## src/rtl/runner_motion_sequencer.sv

```systemverilog
// runner_motion_sequencer
//   Turns one-cycle movement commands into a frame-by-frame vertical
//   trajectory for the running man: jump rise, apex hold, fall, fast drop
//   and timed crouch. State advances only on frame_tick cycles, and the
//   outputs are registered, so they change on the cycle after the tick.
//   This block is the only writer of player_y.
//
// Ports
//   clk         system clock
//   reset       synchronous, active-high reset
//   movement    command pulse: 000 none, 001 big jump, 010 small jump,
//               011 crouch, 100 drop; other codes are ignored
//   frame_tick  one-cycle pulse per game frame
//   player_y    height above ground (0 = on ground)
//   crouching   high while crouching
//   busy        high whenever the player is not standing on the ground
//   land_pulse  one-cycle pulse on the cycle after a landing tick
module runner_motion_sequencer #(
  parameter int Y_W           = 7,
  parameter int BIG_H         = 32,
  parameter int SMALL_H       = 16,
  parameter int RISE_STEP     = 2,
  parameter int FALL_STEP     = 2,
  parameter int DROP_STEP     = 4,
  parameter int APEX_FRAMES   = 3,
  parameter int CROUCH_FRAMES = 12
) (
  input  logic           clk,
  input  logic           reset,
  input  logic [2:0]     movement,
  input  logic           frame_tick,
  output logic [Y_W-1:0] player_y,
  output logic           crouching,
  output logic           busy,
  output logic           land_pulse
);

  localparam int CNT_MAX = (APEX_FRAMES > CROUCH_FRAMES) ? APEX_FRAMES : CROUCH_FRAMES;
  localparam int CNT_W   = $clog2(CNT_MAX + 1);

  localparam logic [2:0] CMD_NONE   = 3'b000;
  localparam logic [2:0] CMD_BIG    = 3'b001;
  localparam logic [2:0] CMD_SMALL  = 3'b010;
  localparam logic [2:0] CMD_CROUCH = 3'b011;
  localparam logic [2:0] CMD_DROP   = 3'b100;

  localparam logic [Y_W-1:0] BIG_Y   = Y_W'(BIG_H);
  localparam logic [Y_W-1:0] SMALL_Y = Y_W'(SMALL_H);
  localparam logic [Y_W-1:0] RISE_Y  = Y_W'(RISE_STEP);
  localparam logic [Y_W:0]   RISE_WY = (Y_W + 1)'(RISE_STEP);
  localparam logic [Y_W-1:0] FALL_Y  = Y_W'(FALL_STEP);
  localparam logic [Y_W-1:0] DROP_Y  = Y_W'(DROP_STEP);

  localparam logic [CNT_W-1:0] APEX_CNT   = CNT_W'(APEX_FRAMES);
  localparam logic [CNT_W-1:0] CROUCH_CNT = CNT_W'(CROUCH_FRAMES);
  localparam logic [CNT_W-1:0] CNT_ONE    = CNT_W'(1);

  typedef enum logic [2:0] {GROUND, RISE, APEX, FALL, DROP, CROUCH} state_t;

  state_t           state, state_next;
  logic [Y_W-1:0]   y_next;
  logic [Y_W-1:0]   target, target_next;
  logic [CNT_W-1:0] cnt, cnt_next;
  logic [2:0]       pending_cmd, pending_next;
  logic             land_next;

  logic             cmd_legal;
  logic [2:0]       cmd;
  logic [Y_W-1:0]   jump_target;
  logic [Y_W-1:0]   jump_y;
  logic [Y_W:0]     rise_sum;
  logic [Y_W-1:0]   rise_y;
  logic [Y_W-1:0]   fall_y;
  logic [Y_W-1:0]   drop_y;

  // A legal code on the current cycle wins over anything already pending,
  // which also covers a command arriving on the tick cycle itself.
  assign cmd_legal = (movement != CMD_NONE) && (movement <= CMD_DROP);
  assign cmd       = cmd_legal ? movement : pending_cmd;

  assign jump_target = (cmd == CMD_BIG) ? BIG_Y : SMALL_Y;
  assign jump_y      = (RISE_Y >= jump_target) ? jump_target : RISE_Y;

  // Rise is computed one bit wider so the clamp sees the true sum.
  assign rise_sum = {1'b0, player_y} + RISE_WY;
  assign rise_y   = (rise_sum >= {1'b0, target}) ? target : rise_sum[Y_W-1:0];
  assign fall_y   = (player_y <= FALL_Y) ? '0 : player_y - FALL_Y;
  assign drop_y   = (player_y <= DROP_Y) ? '0 : player_y - DROP_Y;

  // State register and datapath registers
  always_ff @(posedge clk) begin
    if (reset) begin
      state       <= GROUND;
      player_y    <= '0;
      target      <= '0;
      cnt         <= '0;
      pending_cmd <= '0;
      land_pulse  <= 1'b0;
    end else begin
      state       <= state_next;
      player_y    <= y_next;
      target      <= target_next;
      cnt         <= cnt_next;
      pending_cmd <= pending_next;
      land_pulse  <= land_next;
    end
  end

  // Next-state logic
  always_comb begin
    state_next   = state;
    y_next       = player_y;
    target_next  = target;
    cnt_next     = cnt;
    land_next    = 1'b0;
    pending_next = cmd;

    if (frame_tick) begin
      // Whatever was pending is consumed (or discarded) by this tick.
      pending_next = '0;
      case (state)
        // GROUND and CROUCH accept the same commands; CROUCH additionally
        // counts down when no command arrives.
        GROUND, CROUCH: begin
          if (cmd == CMD_BIG || cmd == CMD_SMALL) begin
            state_next  = RISE;
            target_next = jump_target;
            y_next      = jump_y;
          end else if (cmd == CMD_CROUCH) begin
            state_next = CROUCH;
            cnt_next   = CROUCH_CNT;
          end else if (state == CROUCH) begin
            if (cnt == CNT_ONE) state_next = GROUND;
            else                cnt_next   = cnt - CNT_ONE;
          end
        end
        RISE: begin
          if (cmd == CMD_DROP) begin
            state_next = DROP;
          end else begin
            y_next = rise_y;
            if (rise_y == target) begin
              state_next = APEX;
              cnt_next   = APEX_CNT;
            end
          end
        end
        APEX: begin
          if (cmd == CMD_DROP)    state_next = DROP;
          else if (cnt == CNT_ONE) state_next = FALL;
          else                     cnt_next   = cnt - CNT_ONE;
        end
        FALL: begin
          if (cmd == CMD_DROP) begin
            state_next = DROP;
          end else begin
            y_next = fall_y;
            if (fall_y == '0) begin
              state_next = GROUND;
              land_next  = 1'b1;
            end
          end
        end
        DROP: begin
          y_next = drop_y;
          if (drop_y == '0) begin
            state_next = GROUND;
            land_next  = 1'b1;
          end
        end
        default: state_next = GROUND;
      endcase
    end
  end

  // Output decode
  always_comb begin
    crouching = (state == CROUCH);
    busy      = (state != GROUND);
  end

endmodule

```

## config.mk

```make
export PLATFORM = ihp-sg13g2
export DESIGN_NAME = runner_motion_sequencer
export DESIGN_NICKNAME = d
export VERILOG_FILES = /design/src/rtl/runner_motion_sequencer.sv
export SDC_FILE = /design/constraint.sdc
export NUM_CORES = 1
export LEC_CHECK = 0
export BUFFER_PORTS_ARGS = -buffer_cell sg13g2_buf_4
export CAP_MARGIN = 15
export CORE_MARGIN = 22
export CORE_UTILIZATION = 40
export DETAILED_ROUTE_END_ITERATION = 10
export PLACE_DENSITY = 0.59
export SYNTH_ARGS = -nofsm -noshare
export SYNTH_HDL_FRONTEND = slang
export SYNTH_SLANG_ARGS = --single-unit
export TNS_END_PERCENT = 20
```

## constraint.sdc

```tcl
create_clock -name clk -period 1.42 [get_ports clk]
set_clock_uncertainty 0.05 [all_clocks]
set_input_delay 0.284 -clock clk [delete_from_list [all_inputs] [get_ports clk]]
set_output_delay 0.284 -clock clk [all_outputs]
set_load 0.02 [all_outputs]
```

Word-level counts from Yosys, hierarchy flattened

Index checks and enable logic that the tools add are counted.
Widths: inputs -> output; s select.

Flip-flop bits (word level): 25
Bits of input ports: 6
Output and inout port bits: 10
Word-level logic and storage cells: 90

$add $sub $neg: 4
Order comparisons: 5
Equal/unequal tests: 24
Muxes and demuxes: 34
Bitwise logic cells: 1
Reduce and logical (&&, ||, !) cells: 16

Operator list:

| cell                | count |
|---|---|
| $mux 7              | 6 |
| $mux 3              | 12 |
| $mux 4              | 7 |
| $pmux 7 s4          | 1 |
| $pmux 3 s5          | 1 |
| $logic_not 7->1     | 2 |
| $ne 2x2->1 const B  | 7 |
| $reduce_and 7->1    | 2 |
| $eq 3x2->1 const B  | 4 |
| $mux 6              | 2 |
| $ne 3x3->1 const B  | 4 |
| $pmux 4 s3          | 1 |
| $eq 3x3->1 const B  | 3 |
| $reduce_bool 3->1   | 3 |
| $add 7x2->8 const B | 1 |
| $ge 8x7->1          | 1 |
| $ne 4x4->1 const B  | 2 |
| $eq 7x7->1          | 1 |
| $le 7x2->1 const B  | 1 |
| $le 7x3->1 const B  | 1 |
| $sub 7x2->7 const B | 1 |
| $sub 7x3->7 const B | 1 |
| $eq 3x1->1 const B  | 2 |
| $ge 2x6->1 const A  | 1 |
| other kinds (13)    | 17 |

Logic depth before layout (Yosys ltp)

Gate-level depths: netlist (run 1).

Depth in word-level cells: 9
Gate-level depth with buffers: 9

Worst setup path before layout (run 1)

No wires, ideal clock.

Path type: input -> register
Start point: in movement[0]
End point: reg player_y[1]
Data arrival time: 1200 ps
Path slack: 32 ps
Stages on the path: 9
Buffers on the path: 2
Cells stage by stage: buf_8 > nor2_2 > nand3_1 > and3_2 > a221oi_1 > or2_2 > buf_8 > nor2_1 > a221oi_1

Cells in the longest elaborated chain, start to end: 9
Elaborated cells between the ends (all ways): 17

RTL lines:

| item                                            | RTL line | text |
|---|---|---|
| start: declaration                              | 30       | `input logic [2:0] movement,` |
| $le 3x3->1 or $reduce_bool 3->1 (tied branches) | 78       | `assign cmd_legal = (movement != CMD_NONE) && (movement <= CMD_DROP);` |
| $logic_and 1x1->1                               | 78       |  |
| $mux 3 *                                        | 79       | `assign cmd = cmd_legal ? movement : pending_cmd;` |
| $eq 3x1->1                                      | 81, 125  |  |
| $mux 6                                          | 81       | `assign jump_target = (cmd == CMD_BIG) ? BIG_Y : SMALL_Y;` |
| $ge 2x6->1                                      | 82       | `assign jump_y = (RISE_Y >= jump_target) ? jump_target : RISE_Y;` |
| $mux 6                                          | 82       |  |
| $mux 7                                          | 125      | `if (cmd == CMD_BIG \|\| cmd == CMD_SMALL) begin` |
| $pmux 7 s4                                      | 121      | `case (state)` |
| end signal: assignment                          | 101      | `player_y <= y_next;` |
| end: declaration                                | 32       | `output logic [Y_W-1:0] player_y,` |

Mark *: on every way between the ends. The rest lies on a longest branch, timed or not. The select of a mux whose other input is x is not followed.
A chain may end at the register's enable or synchronous reset.

Final worst setup path (run 1)

Start point: reg pending_cmd[1]
End point: reg player_y[6]

Cells in the longest elaborated chain, start to end: 5
Elaborated cells between the ends (all ways): 9

RTL lines:

| item                                     | RTL line | text |
|---|---|---|
| start: declaration                       | 64       | `logic [2:0] pending_cmd, pending_next;` |
| start signal: assignment                 | 104      | `pending_cmd <= pending_next;` |
| $mux 3 *                                 | 79       |  |
| $eq 3x1->1 or $eq 3x2->1 (tied branches) | 125      |  |
| $logic_or 1x1->1                         | 125      |  |
| $ne 2x2->1 (no source line)              | --       |  |
| $reduce_and 5->1 (no source line) *      | --       |  |

Mark *: on every way between the ends. The rest lies on a longest branch, timed or not.

==> impl_metrics.csv, run 1 <==
group,metric,value,unit
outcome,status,"complete, no violations",
worst_setup_path,arrival,1400,ps
finish,final_nets,378,
finish,drive_gt1_share,15.95,%
logic_synthesis,synth_cells,266,
clock_tree,cts_buffers,5,
logic_synthesis,yosys.area_share.simple,33.66,%
routing,dr.pass1.iters,4,
worst_setup_path,cp_max_fo,7,
floorplan,boundaryPins,16,
routing,drt-initial-drc-count,117,
logic_synthesis,syn-cell-area,3331,sq um
routing,routed_via_density,5.816,
pwr,total_power,1.535,mW
clock_tree,cts.sinks,20,
routing,num_vias,2152,
finish,multiInputGateArea,2090,sq um
global_routing,grt_usage,5.651,%
clock_tree,clock_latency,200,ps
worst_setup_path,path_delay_family,"compound AO/OA/AOI/OAI gates",
global_routing,grt_overflow,0,
finish,final_core_utilization,53.53,%
worst_hold_path,hp-start,"reset",
place,dp_hpwl,5692,um
floorplan,coreArea,7887,sq um
clock_tree,path_clk_slew,40,ps
worst_setup_path,max_stage_delay,230,ps
worst_setup_path,ff2ff_setup_slack,50,ps
floorplan,start_util,42.24,%
finish,antenna_cells,0,
timing,rsz0062_at_grt,"true",
global_routing,grt_pass1_vias,2091,
finish,nFillCells,495,
timing,fin_crit,1371,ps
worst_setup_path,worst_path_max_delay_cell,"dfrbpq_2",
worst_setup_path,start_kind,"register",
logic_synthesis,synth_compound_area_share,25.75,%
timing,hold_ws,182.8,ps
place,gp_congestion,0.4754,
worst_hold_path,hold_depth,2,
timing,drv_slew,0,
routing,drc,0,
worst_hold_path,whs_endpoint,"cnt[1]",
worst_setup_path,worstSetupPathType,"reg2reg",
pwr,p_leak,242.5,nW
finish,syn2layout_area_growth,26.74,%
pwr,power.density,363.7,nW/um^2
global_routing,grt_antenna_before_repair,0,
worst_setup_path,reg2reg_to,"player_y[6]",
worst_setup_path,critical_path_buf_inv_count,3,
timing,relSlewSlack,91.11,%
timing,hold_viol,0,
routing,post_drt_wl_per_cell,20.16,um
floorplan,dieWidth,135.3,um
timing,finalSetupViolCount,0,
logic_synthesis,synth_comb_area_leader,"simple AND/OR/NAND/NOR gates",
clock_tree,tritoncts,"built",
global_routing,grt_pass1_wl,11820,um
logic_synthesis,synthDistinctLibCells,36,
worst_setup_path,crit_required,1450,ps
logic_synthesis,synth_warnings,1,
routing,ant_nets,0,
floorplan,tap_cells,0,
clock_tree,cts_hold_buf,0,
clock_tree,cts_max_path_buffers,2,
logic_synthesis,syn_avg_cell_area,12.52,sq um
timing,drv_fanout,0,
timing,max_freq,729.5,MHz
global_routing,grt_max_degree,9,
finish,register_area,994.3,sq um
worst_setup_path,worstPathCellList,"buf_8 > nand2_2 > a21o_1 > a21o_1 > a221oi_1 > or2_2 > nor2b_2 > buf_1 > buf_1 > a21oi_1",
floorplan,die_y,135.3,um
place,port_buffers,15,
worst_setup_path,timing.rr.start,"pending_cmd[1]",
logic_synthesis,synthXorXnorAreaFrac,0.8716,%
worst_setup_path,worst_setup_path_end_kind,"register",
worst_setup_path,worst-r2r-cell-count,10,
clock_tree,root_buffer,"buf_4",
floorplan,rows,23,
job,cap_violations,0,
logic_synthesis,synthMuxAreaShare,1.089,%
logic_synthesis,ys_ff_latch,20,
pwr,ir_worst_vdd,4188,uV
timing,worstMarginPinSlew,222.9,ps
floorplan,die_area,18300,sq um
clock_tree,htreeDepth,2,
logic_synthesis,ys_seq_area_share,29.42,%
routing,drt-total-wl,7461,um
timing,finalCritPeriodShare,96.54,%
worst_hold_path,holdCritPathClass,"in2reg",
## cells in the final DEF, fill, tap and decap left out, types with 5 or more instances in the layout
cell      netlist  routed
buf_1           2      65
nand2_1        31      30
o21ai_1        28      28
a21oi_1        29      28
nor2_1         23      20
buf_4           3      20
tiehi           1      20
inv_1          17      17
nand2b_1       13      13
dfrbpq_1       20      12
a22oi_1        11      11
nand3_1        10      10
a221oi_1       10      10
nor3_1         10      10
buf_2           2      10
dfrbpq_2        0       8
nor2_2          3       6
a21o_1          6       6
nor2b_1         9       6
or2_1           6       5
and2_1          6       5
## cell families (layout without fill, tap and decap cells)
group | after synthesis | count (layout)
AND/OR/NAND/NOR | 128 | 128
AO/OA/AOI/OAI | 84 | 84
buffers and inverters | 29 | 114
flip-flops | 20 | 20
XOR/XNOR | 2 | 2
multiplexers | 2 | 2
other | 1 | 20
## registers in the layout, indices dropped and copies added (netlist names)
register	count
player_y	7
cnt	4
pending_cmd	3
state	3
target	2
land_pulse	1
## how the worst max path moves through the flow
stage | from | endpoint | slack [ps] | cells past startpoint
floorplan | movement[0] | player_y[1] | 30 | 9
global placement | movement[0] | player_y[2] | -50 | 8
detailed placement | movement[1] | player_y[2] | -100 | 8
CTS | pending_cmd[1] | player_y[2] | 10 | 8
global route | pending_cmd[1] | player_y[2] | -40 | 8
finish | pending_cmd[1] | player_y[6] | 50 | 10
## metrics by stage
stage | instance area, sq um | worst slack [ps] | cells | TNS [ps]
3_3_place_gp | 3925 | -47.55 | 348 | -163.9
2_1_floorplan | 3469 | 31.67 | 285 | 0
3_5_place_dp | 3925 | -97.28 | 348 | -502.1
5_1_grt | 4222 | -43.85 | 370 | -215.3
6_report | 4222 | 49.12 | 370 | 0
4_1_cts | 4004 | 9.754 | 353 | 0
## report_power, final
part,total (mW),switching (mW),internal [mW]
Sequential,0.846,0.0271,0.819
Clock,0.264,0.134,0.130
Combinational,0.425,0.235,0.190
## routing by layer
metal / GRT usage [%] / up-vias / routed length, um
Metal2: 14.50 / 942 / 3934
Metal4: 0 / 0 / 315
Metal3: 8.811 / 74 / 3211
Metal1: - / 1136 / -
Metal5: 0 / - / 0
## worst register-to-register path, stage delays in order (launching register included)
cell and delay, ps:
dfrbpq_2 230, buf_8 90, nand2_2 40, a21o_1 130
a21o_1 120, a221oi_1 150, or2_2 180, nor2b_2 60
buf_1 80, buf_1 60, a21oi_1 60
## timing repair
item                                   4_1_cts  5_1_grt
setup endpoints to repair                    3       15
gates resized for setup                      4       24
pin swaps                                    0       13
endpoints found under the hold margin        0        0
setup buffers                                0       17
## Yosys cell counts, drive strengths merged
cell type / n / area, sq um
or2: 8 / 76.20
nand2: 32 / 235.9
nor2: 26 / 199.6
xor2: 1 / 14.52
tiehi: 1 / 7.258
xnor2: 1 / 14.52
buf: 11 / 192.3
a21o: 6 / 76.20
a22oi: 11 / 119.3
nor3: 11 / 107.0
dlygate4sd2: 1 / 14.52
nand3b: 2 / 25.40
nand4: 3 / 32.66
nand3: 10 / 90.72
inv: 17 / 92.53
and4: 1 / 14.52
and2: 6 / 54.43
and3: 3 / 38.10
o21ai: 28 / 254.0
nand2b: 13 / 117.9
or3: 2 / 25.40
a221oi: 10 / 145.2
nor2b: 9 / 81.65
nor4: 2 / 21.77
a21oi: 29 / 263.1
mux2: 2 / 36.29
dfrbpq: 20 / 979.8
## cell type report
class | instances | share of cell area (%)
timing repair buffer | 92 | 19.60
tie | 20 | 3.438
inverter | 17 | 2.192
clock buffer | 5 | 1.719
sequential | 20 | 23.55
multi-input combinational | 216 | 49.51
No activity file was read; power rests on OpenSTA's default activity.
==> run 2, diff against run 1 <==
--- a/config.mk
+++ b/config.mk
@@ -5,12 +5,14 @@
 export SDC_FILE = /design/constraint.sdc
 export NUM_CORES = 1
 export LEC_CHECK = 0
+export ABC_AREA = 1
 export BUFFER_PORTS_ARGS = -buffer_cell sg13g2_buf_4
 export CAP_MARGIN = 15
+export CORE_ASPECT_RATIO = 1.5
 export CORE_MARGIN = 22
 export CORE_UTILIZATION = 40
 export DETAILED_ROUTE_END_ITERATION = 10
-export PLACE_DENSITY = 0.59
+export PLACE_DENSITY = 0.6
 export SYNTH_ARGS = -nofsm -noshare
 export SYNTH_HDL_FRONTEND = slang
 export SYNTH_SLANG_ARGS = --single-unit
==> impl_metrics.csv, run 2 <==
group,metric,value,unit
worst_setup_path,start_kind,"register",
clock_tree,cts_max_path_buffers,2,
routing,dr.pass1.iters,4,
job,cap_violations,0,
worst_setup_path,critPathCapture,"state[0]",
logic_synthesis,synthDistinctLibCells,21,
logic_synthesis,yosys-top-cells-count,"nand2_1, inv_1, nor2_1",
routing,post_drt_wl_per_cell,16.91,um
worst_setup_path,startpoint,"player_y[1]",
floorplan,tap_cells,0,
routing,drc,0,
timing,drv_fanout,0,
worst_setup_path,worst-r2r-cell-count,12,
finish,largest_reg_flops,7,
finish,drive_gt1_share,19.09,%
clock_tree,cts.sinks,20,
timing,worst_slack,52.43,ps
timing,finalSetupViolCount,0,
routing,drt-initial-drc-count,75,
timing,rsz0062_at_grt,"true",
pwr,pwr-share-seq,36.6,%
finish,register_area,985.2,sq um
pwr,internal-power,1.807,mW
clock_tree,path_clk_slew,50,ps
finish,multiInputGateArea,1666,sq um
routing,num_vias,1693,
worst_setup_path,crit_top_cell,"nand2_2",
floorplan,coreArea,7005,sq um
global_routing,grt_overflow,0,
pwr,swShare,38.99,%
place,port_buffers,15,
logic_synthesis,syn_avg_cell_area,11.78,sq um
finish,final_common_cell,"buf_1",
finish,antenna_cells,0,
worst_setup_path,arrival,1390,ps
worst_setup_path,critical_path_buf_inv_count,1,
clock_tree,cts_buffers,5,
logic_synthesis,yosys.cell_count.top_type,"nand2_1",
pwr,p_leak,219.7,nW
floorplan,dieWidth,113.1,um
global_routing,grt_pass1_wl,9172,um
logic_synthesis,yosys.area.top_type,"dfrbpq_1",
worst_setup_path,cp_max_fo,4,
finish,final_core_utilization,52.45,%
finish,reg_top3,"player_y (7), cnt (4)",
logic_synthesis,netlist.area_leader.share,34.22,%
timing,drv_slew,0,
pwr,power.density,806.2,nW/um^2
worst_setup_path,timing.rr.start,"player_y[1]",
logic_synthesis,ys_ff_latch,20,
pwr,combPwrFrac,54.4,%
global_routing,grt_antenna_before_repair,0,
clock_tree,tritoncts,"built",
floorplan,start_util,40.87,%
clock_tree,root_buffer,"buf_4",
worst_setup_path,max_stage_delay,190,ps
timing,hold_viol,0,
worst_setup_path,worst_path_max_delay_cell,"dfrbpq_1",
timing,finalCritPeriodShare,96.31,%
global_routing,grt_usage,4.915,%
timing,relSlewSlack,91.69,%
finish,final_nets,338,
timing,worstMarginPinSlew,208.4,ps
logic_synthesis,synth_warnings,1,
pwr,ir_worst_vdd,7478,uV
routing,routed_via_density,5.130,
global_routing,grt_pass1_vias,1622,
finish,regMostFlops,"player_y",
clock_tree,htreeDepth,2,
floorplan,die_y,147.6,um
floorplan,boundaryPins,16,
finish,final_cell_mix,"buf_1, nand2_1, inv_1, nor2_1, nand3_1",
place,place_ws,-69.59,ps
timing,fin_crit,1368,ps
worst_setup_path,reg2reg_to,"state[0]",
finish,syn2layout_area_growth,28.33,%
worst_hold_path,holdCritPathClass,"in2reg",
routing,ant_nets,0,
timing,max_freq,731.2,MHz
worst_setup_path,worstPathCellList,"nand2_2 > nor2b_2 > nand3_1 > nand2b_1 > a21oi_2 > nand3_1 > buf_4 > nand2_2 > a21oi_2 > nand2_2 > nand2_1 > nor2b_2",
global_routing,grt_max_degree,9,
clock_tree,clock_latency,190,ps
routing,drt-total-wl,5579,um
floorplan,rows,27,
logic_synthesis,synth_area_leaders,"dfrbpq_1, nand2_1, nand3_1",
floorplan,die_area,16690,sq um
pwr,p_sw,1.155,mW
logic_synthesis,ys_seq_area_share,34.22,%
logic_synthesis,syn-cell-area,2863,sq um
worst_setup_path,worstSetupPathType,"reg2reg",
worst_setup_path,crit_cells,12,
finish,nFillCells,449,
worst_setup_path,ff2ff_setup_slack,50,ps
worst_setup_path,path_delay_family,"simple AND/OR/NAND/NOR gates",
place,gp_congestion,0.4531,
outcome,status,"complete, no violations",
logic_synthesis,synth_cells,243,
pwr,clkPwrFrac,9.0,%
logic_synthesis,synthFlopType,"dfrbpq_1",
worst_setup_path,worst_setup_path_end_kind,"register",
worst_setup_path,crit_required,1440,ps
place,dp_hpwl,4450,um
## run 2: logic make-up after synthesis
group | synth area share (%)
AND/OR/NAND/NOR | 41.89
XOR/XNOR | 3.549
AO/OA/AOI/OAI | 11.91
flip-flops | 34.22
other | 0.2535
buffers and inverters | 8.175
## run 2: repair_timing
item                                    CTS  global route
endpoints found under the setup margin    8            11
hold buffers                              0             0
pin swaps                                 0             7
gates resized for setup                   0             8
setup buffers                             1             8
## run 2: per-layer routing
layer / wire length (um) / vias up / part of all wire, % / global-route usage (%)
Metal1: - / 946 / - / -
Metal3: 1940 / 34 / 35 / 6.022
Metal2: 3449 / 713 / 62 / 14.62
Metal5: 0 / - / 0 / 0
Metal4: 188 / 0 / 3.4 / 0.1156
## run 2: how the worst min path moves through the flow
stage	startpoint	to	slack, ps	depth (start not counted)
CTS	reset	target[4]	190	2
floorplan	target[4]	target[4]	250	2
detailed placement	player_y[6]	player_y[6]	250	2
global placement	player_y[0]	player_y[0]	250	2
finish	reset	target[4]	190	2
global route	reset	target[4]	180	2
## run 2: final cells by class
class / instances / share of cell area (%)
Tie cell: 20 / 3.951
Timing Repair Buffer: 65 / 16.35
Multi-Input combinational cell: 184 / 45.33
Inverter: 36 / 5.580
Clock buffer: 5 / 1.975
Sequential cell: 20 / 26.81
## run 2: metrics by stage
step	instances	area [sq um]	hold slack, ps	setup TNS, ps	power [mW]
2_1_floorplan	262	3001	246.6	0	2.153
3_3_place_gp	316	3500	251.2	-287.8	2.639
3_5_place_dp	316	3500	254.5	-609.4	2.633
4_1_cts	322	3587	188.3	0	2.913
5_1_grt	330	3674	180.0	-436.8	3.185
6_report	330	3674	192.6	0	2.962
## run 2: power groups by stage
stage / clock network (mW) / registers (mW) / logic [mW]
2_1_floorplan: 0 / 1.12 / 1.03
3_3_place_gp: 0 / 1.09 / 1.55
3_5_place_dp: 0 / 1.09 / 1.54
4_1_cts: 0.276 / 1.08 / 1.55
5_1_grt: 0.298 / 1.10 / 1.79
6_report: 0.267 / 1.08 / 1.61
## run 2: worst register-to-register path, delay by kind of cell (launching register included)
kind	cells	stage delay (ps)
AOI/OAI and AO/OA	2	170
and+or+nand+nor	9	740
buffers and inverters	1	110
DFF	1	190
==> run 3, diff against run 2 <==
==> constraint.sdc (replaced) <==
create_clock -name clk -period 1.42 [get_ports clk]
set_clock_uncertainty 0.05 [all_clocks]
set_input_delay 0.284 -clock clk [delete_from_list [all_inputs] [get_ports clk]]
set_output_delay 0.284 -clock clk [all_outputs]
set_load 0.05 [all_outputs]
==> impl_metrics.csv, run 3 (synthesis results as in run 2) <==
group,metric,value,unit
clock_tree,cts_hold_buf,0,
floorplan,die_area,16690,sq um
floorplan,boundaryPins,16,
finish,final_cell_mix,"nand2_1, buf_1, inv_1, nor2_1",
floorplan,rows,27,
routing,num_vias,1686,
pwr,p_leak,217.4,nW
outcome,status,"complete, no violations",
timing,rsz0062_at_grt,"true",
pwr,pwr-share-seq,34.9,%
finish,antenna_cells,0,
finish,drive_gt1_share,22.19,%
timing,drv_fanout,0,
finish,reg_top3,"player_y (7), cnt (4)",
global_routing,grt_pass1_wl,9489,um
timing,worstMarginPinSlew,200.3,ps
finish,syn2layout_area_growth,26.74,%
finish,final_nets,325,
clock_tree,cts.sinks,20,
pwr,clkPwrFrac,9.5,%
worst_hold_path,holdCritPathClass,"in2reg",
finish,regMostFlops,"player_y",
routing,dr.pass1.iters,4,
timing,drv_slew,0,
pwr,swShare,40.76,%
timing,max_freq,749.2,MHz
routing,drt-total-wl,5823,um
routing,post_drt_wl_per_cell,18.20,um
finish,final_core_utilization,51.80,%
timing,relSlewSlack,92.01,%
clock_tree,path_clk_slew,50,ps
routing,drc,0,
floorplan,die_y,147.6,um
pwr,p_sw,1.263,mW
pwr,combPwrFrac,55.7,%
finish,nFillCells,479,
global_routing,grt_usage,5.160,%
worst_setup_path,arrival,1360,ps
floorplan,start_util,40.87,%
global_routing,grt_antenna_before_repair,0,
place,dp_hpwl,4722,um
pwr,ir_worst_vdd,7467,uV
clock_tree,cts_buffers,5,
worst_setup_path,worst_setup_path_end_kind,"register",
finish,largest_reg_flops,7,
place,port_buffers,15,
timing,fin_crit,1335,ps
worst_setup_path,crit_required,1440,ps
global_routing,grt_pass1_vias,1669,
pwr,power.density,853.9,nW/um^2
place,gp_congestion,0.4531,
global_routing,grt_max_degree,9,
floorplan,tap_cells,0,
clock_tree,cts_max_path_buffers,2,
worst_setup_path,start_kind,"register",
floorplan,coreArea,7005,sq um
clock_tree,clock_latency,190,ps
timing,hold_viol,0,
routing,routed_via_density,5.269,
timing,finalSetupViolCount,0,
clock_tree,htreeDepth,2,
worst_setup_path,cp_max_fo,6,
routing,drt-initial-drc-count,85,
job,cap_violations,0,
worst_setup_path,worstSetupPathType,"reg2reg",
timing,finalCritPeriodShare,93.99,%
clock_tree,root_buffer,"buf_4",
timing,hold_ws,193.7,ps
floorplan,dieWidth,113.1,um
global_routing,grt_overflow,0,
finish,final_common_cell,"nand2_1",
pwr,internal-power,1.836,mW
routing,ant_nets,0,
clock_tree,tritoncts,"built",
## run 3: final cells by class
type,count,area [sq um],share of cell area (%)
clock buffer,8,94.35,2.600
timing repair buffer,52,515.3,14.20
tie,20,145.2,4.000
sequential,20,987.0,27.20
multi-input combinational,184,1678,46.25
inverter,36,208.7,5.750
## run 3: power by group through the flow
stage | registers [mW] | logic [mW] | clock network (mW)
after CTS | 1.08 | 1.68 | 0.307
after floorplan | 1.19 | 1.07 | 0
after global placement | 1.08 | 1.67 | 0
final | 1.08 | 1.73 | 0.293
after global routing | 1.09 | 1.92 | 0.330
after detailed placement | 1.09 | 1.67 | 0
## run 3: metal layers
layer / vias up / global-route usage [%] / routed length, um / share of wire, %
Metal1: 927 / - / - / -
Metal2: 712 / 14.94 / 3496 / 60
Metal3: 47 / 6.725 / 2018 / 35
Metal4: 0 / 0 / 309 / 5.3
Metal5: - / 0 / 0 / 0
## run 3: path summary, 6_finish.rpt
check | from | to | slack, ps | depth (start not counted)
setup / recovery | player_y[3] | state[2] | 90 | 11
hold / removal | reset | target[4] | 190 | 2
setup reg to reg | player_y[3] | state[2] | 90 | 11
hold reg to reg | player_y[0] | player_y[0] | 250 | 2
## run 3: through the flow
step                      TNS, ps  std cells  instance area (sq um)  total power [mW]  setup WS, ps
after floorplan                 0        262                   3006             2.257         52.45
after global placement     -302.6        311                   3480             2.752        -58.78
after detailed placement   -440.1        311                   3480             2.753        -66.55
after CTS                       0        319                   3574             3.059         44.28
after global routing       -114.8        320                   3629             3.340        -39.85
final                           0        320                   3629             3.099         85.30
## run 3: repair_timing
action | 4_1_cts | 5_1_grt
setup buffers | 0 | 1
resized for setup | 0 | 12
endpoints found under the setup margin | 0 | 11
## run 3: worst max-delay path, cell delays in order, from the launching register on
cell,delay (ps)
dfrbpq_2,190
buf_4,90
inv_1,60
nand3_1,100
o21ai_1,160
a21oi_2,100
nor2_1,70
nand2_1,80
a21oi_2,110
nand2_2,80
nand2_1,40
nor2b_1,90
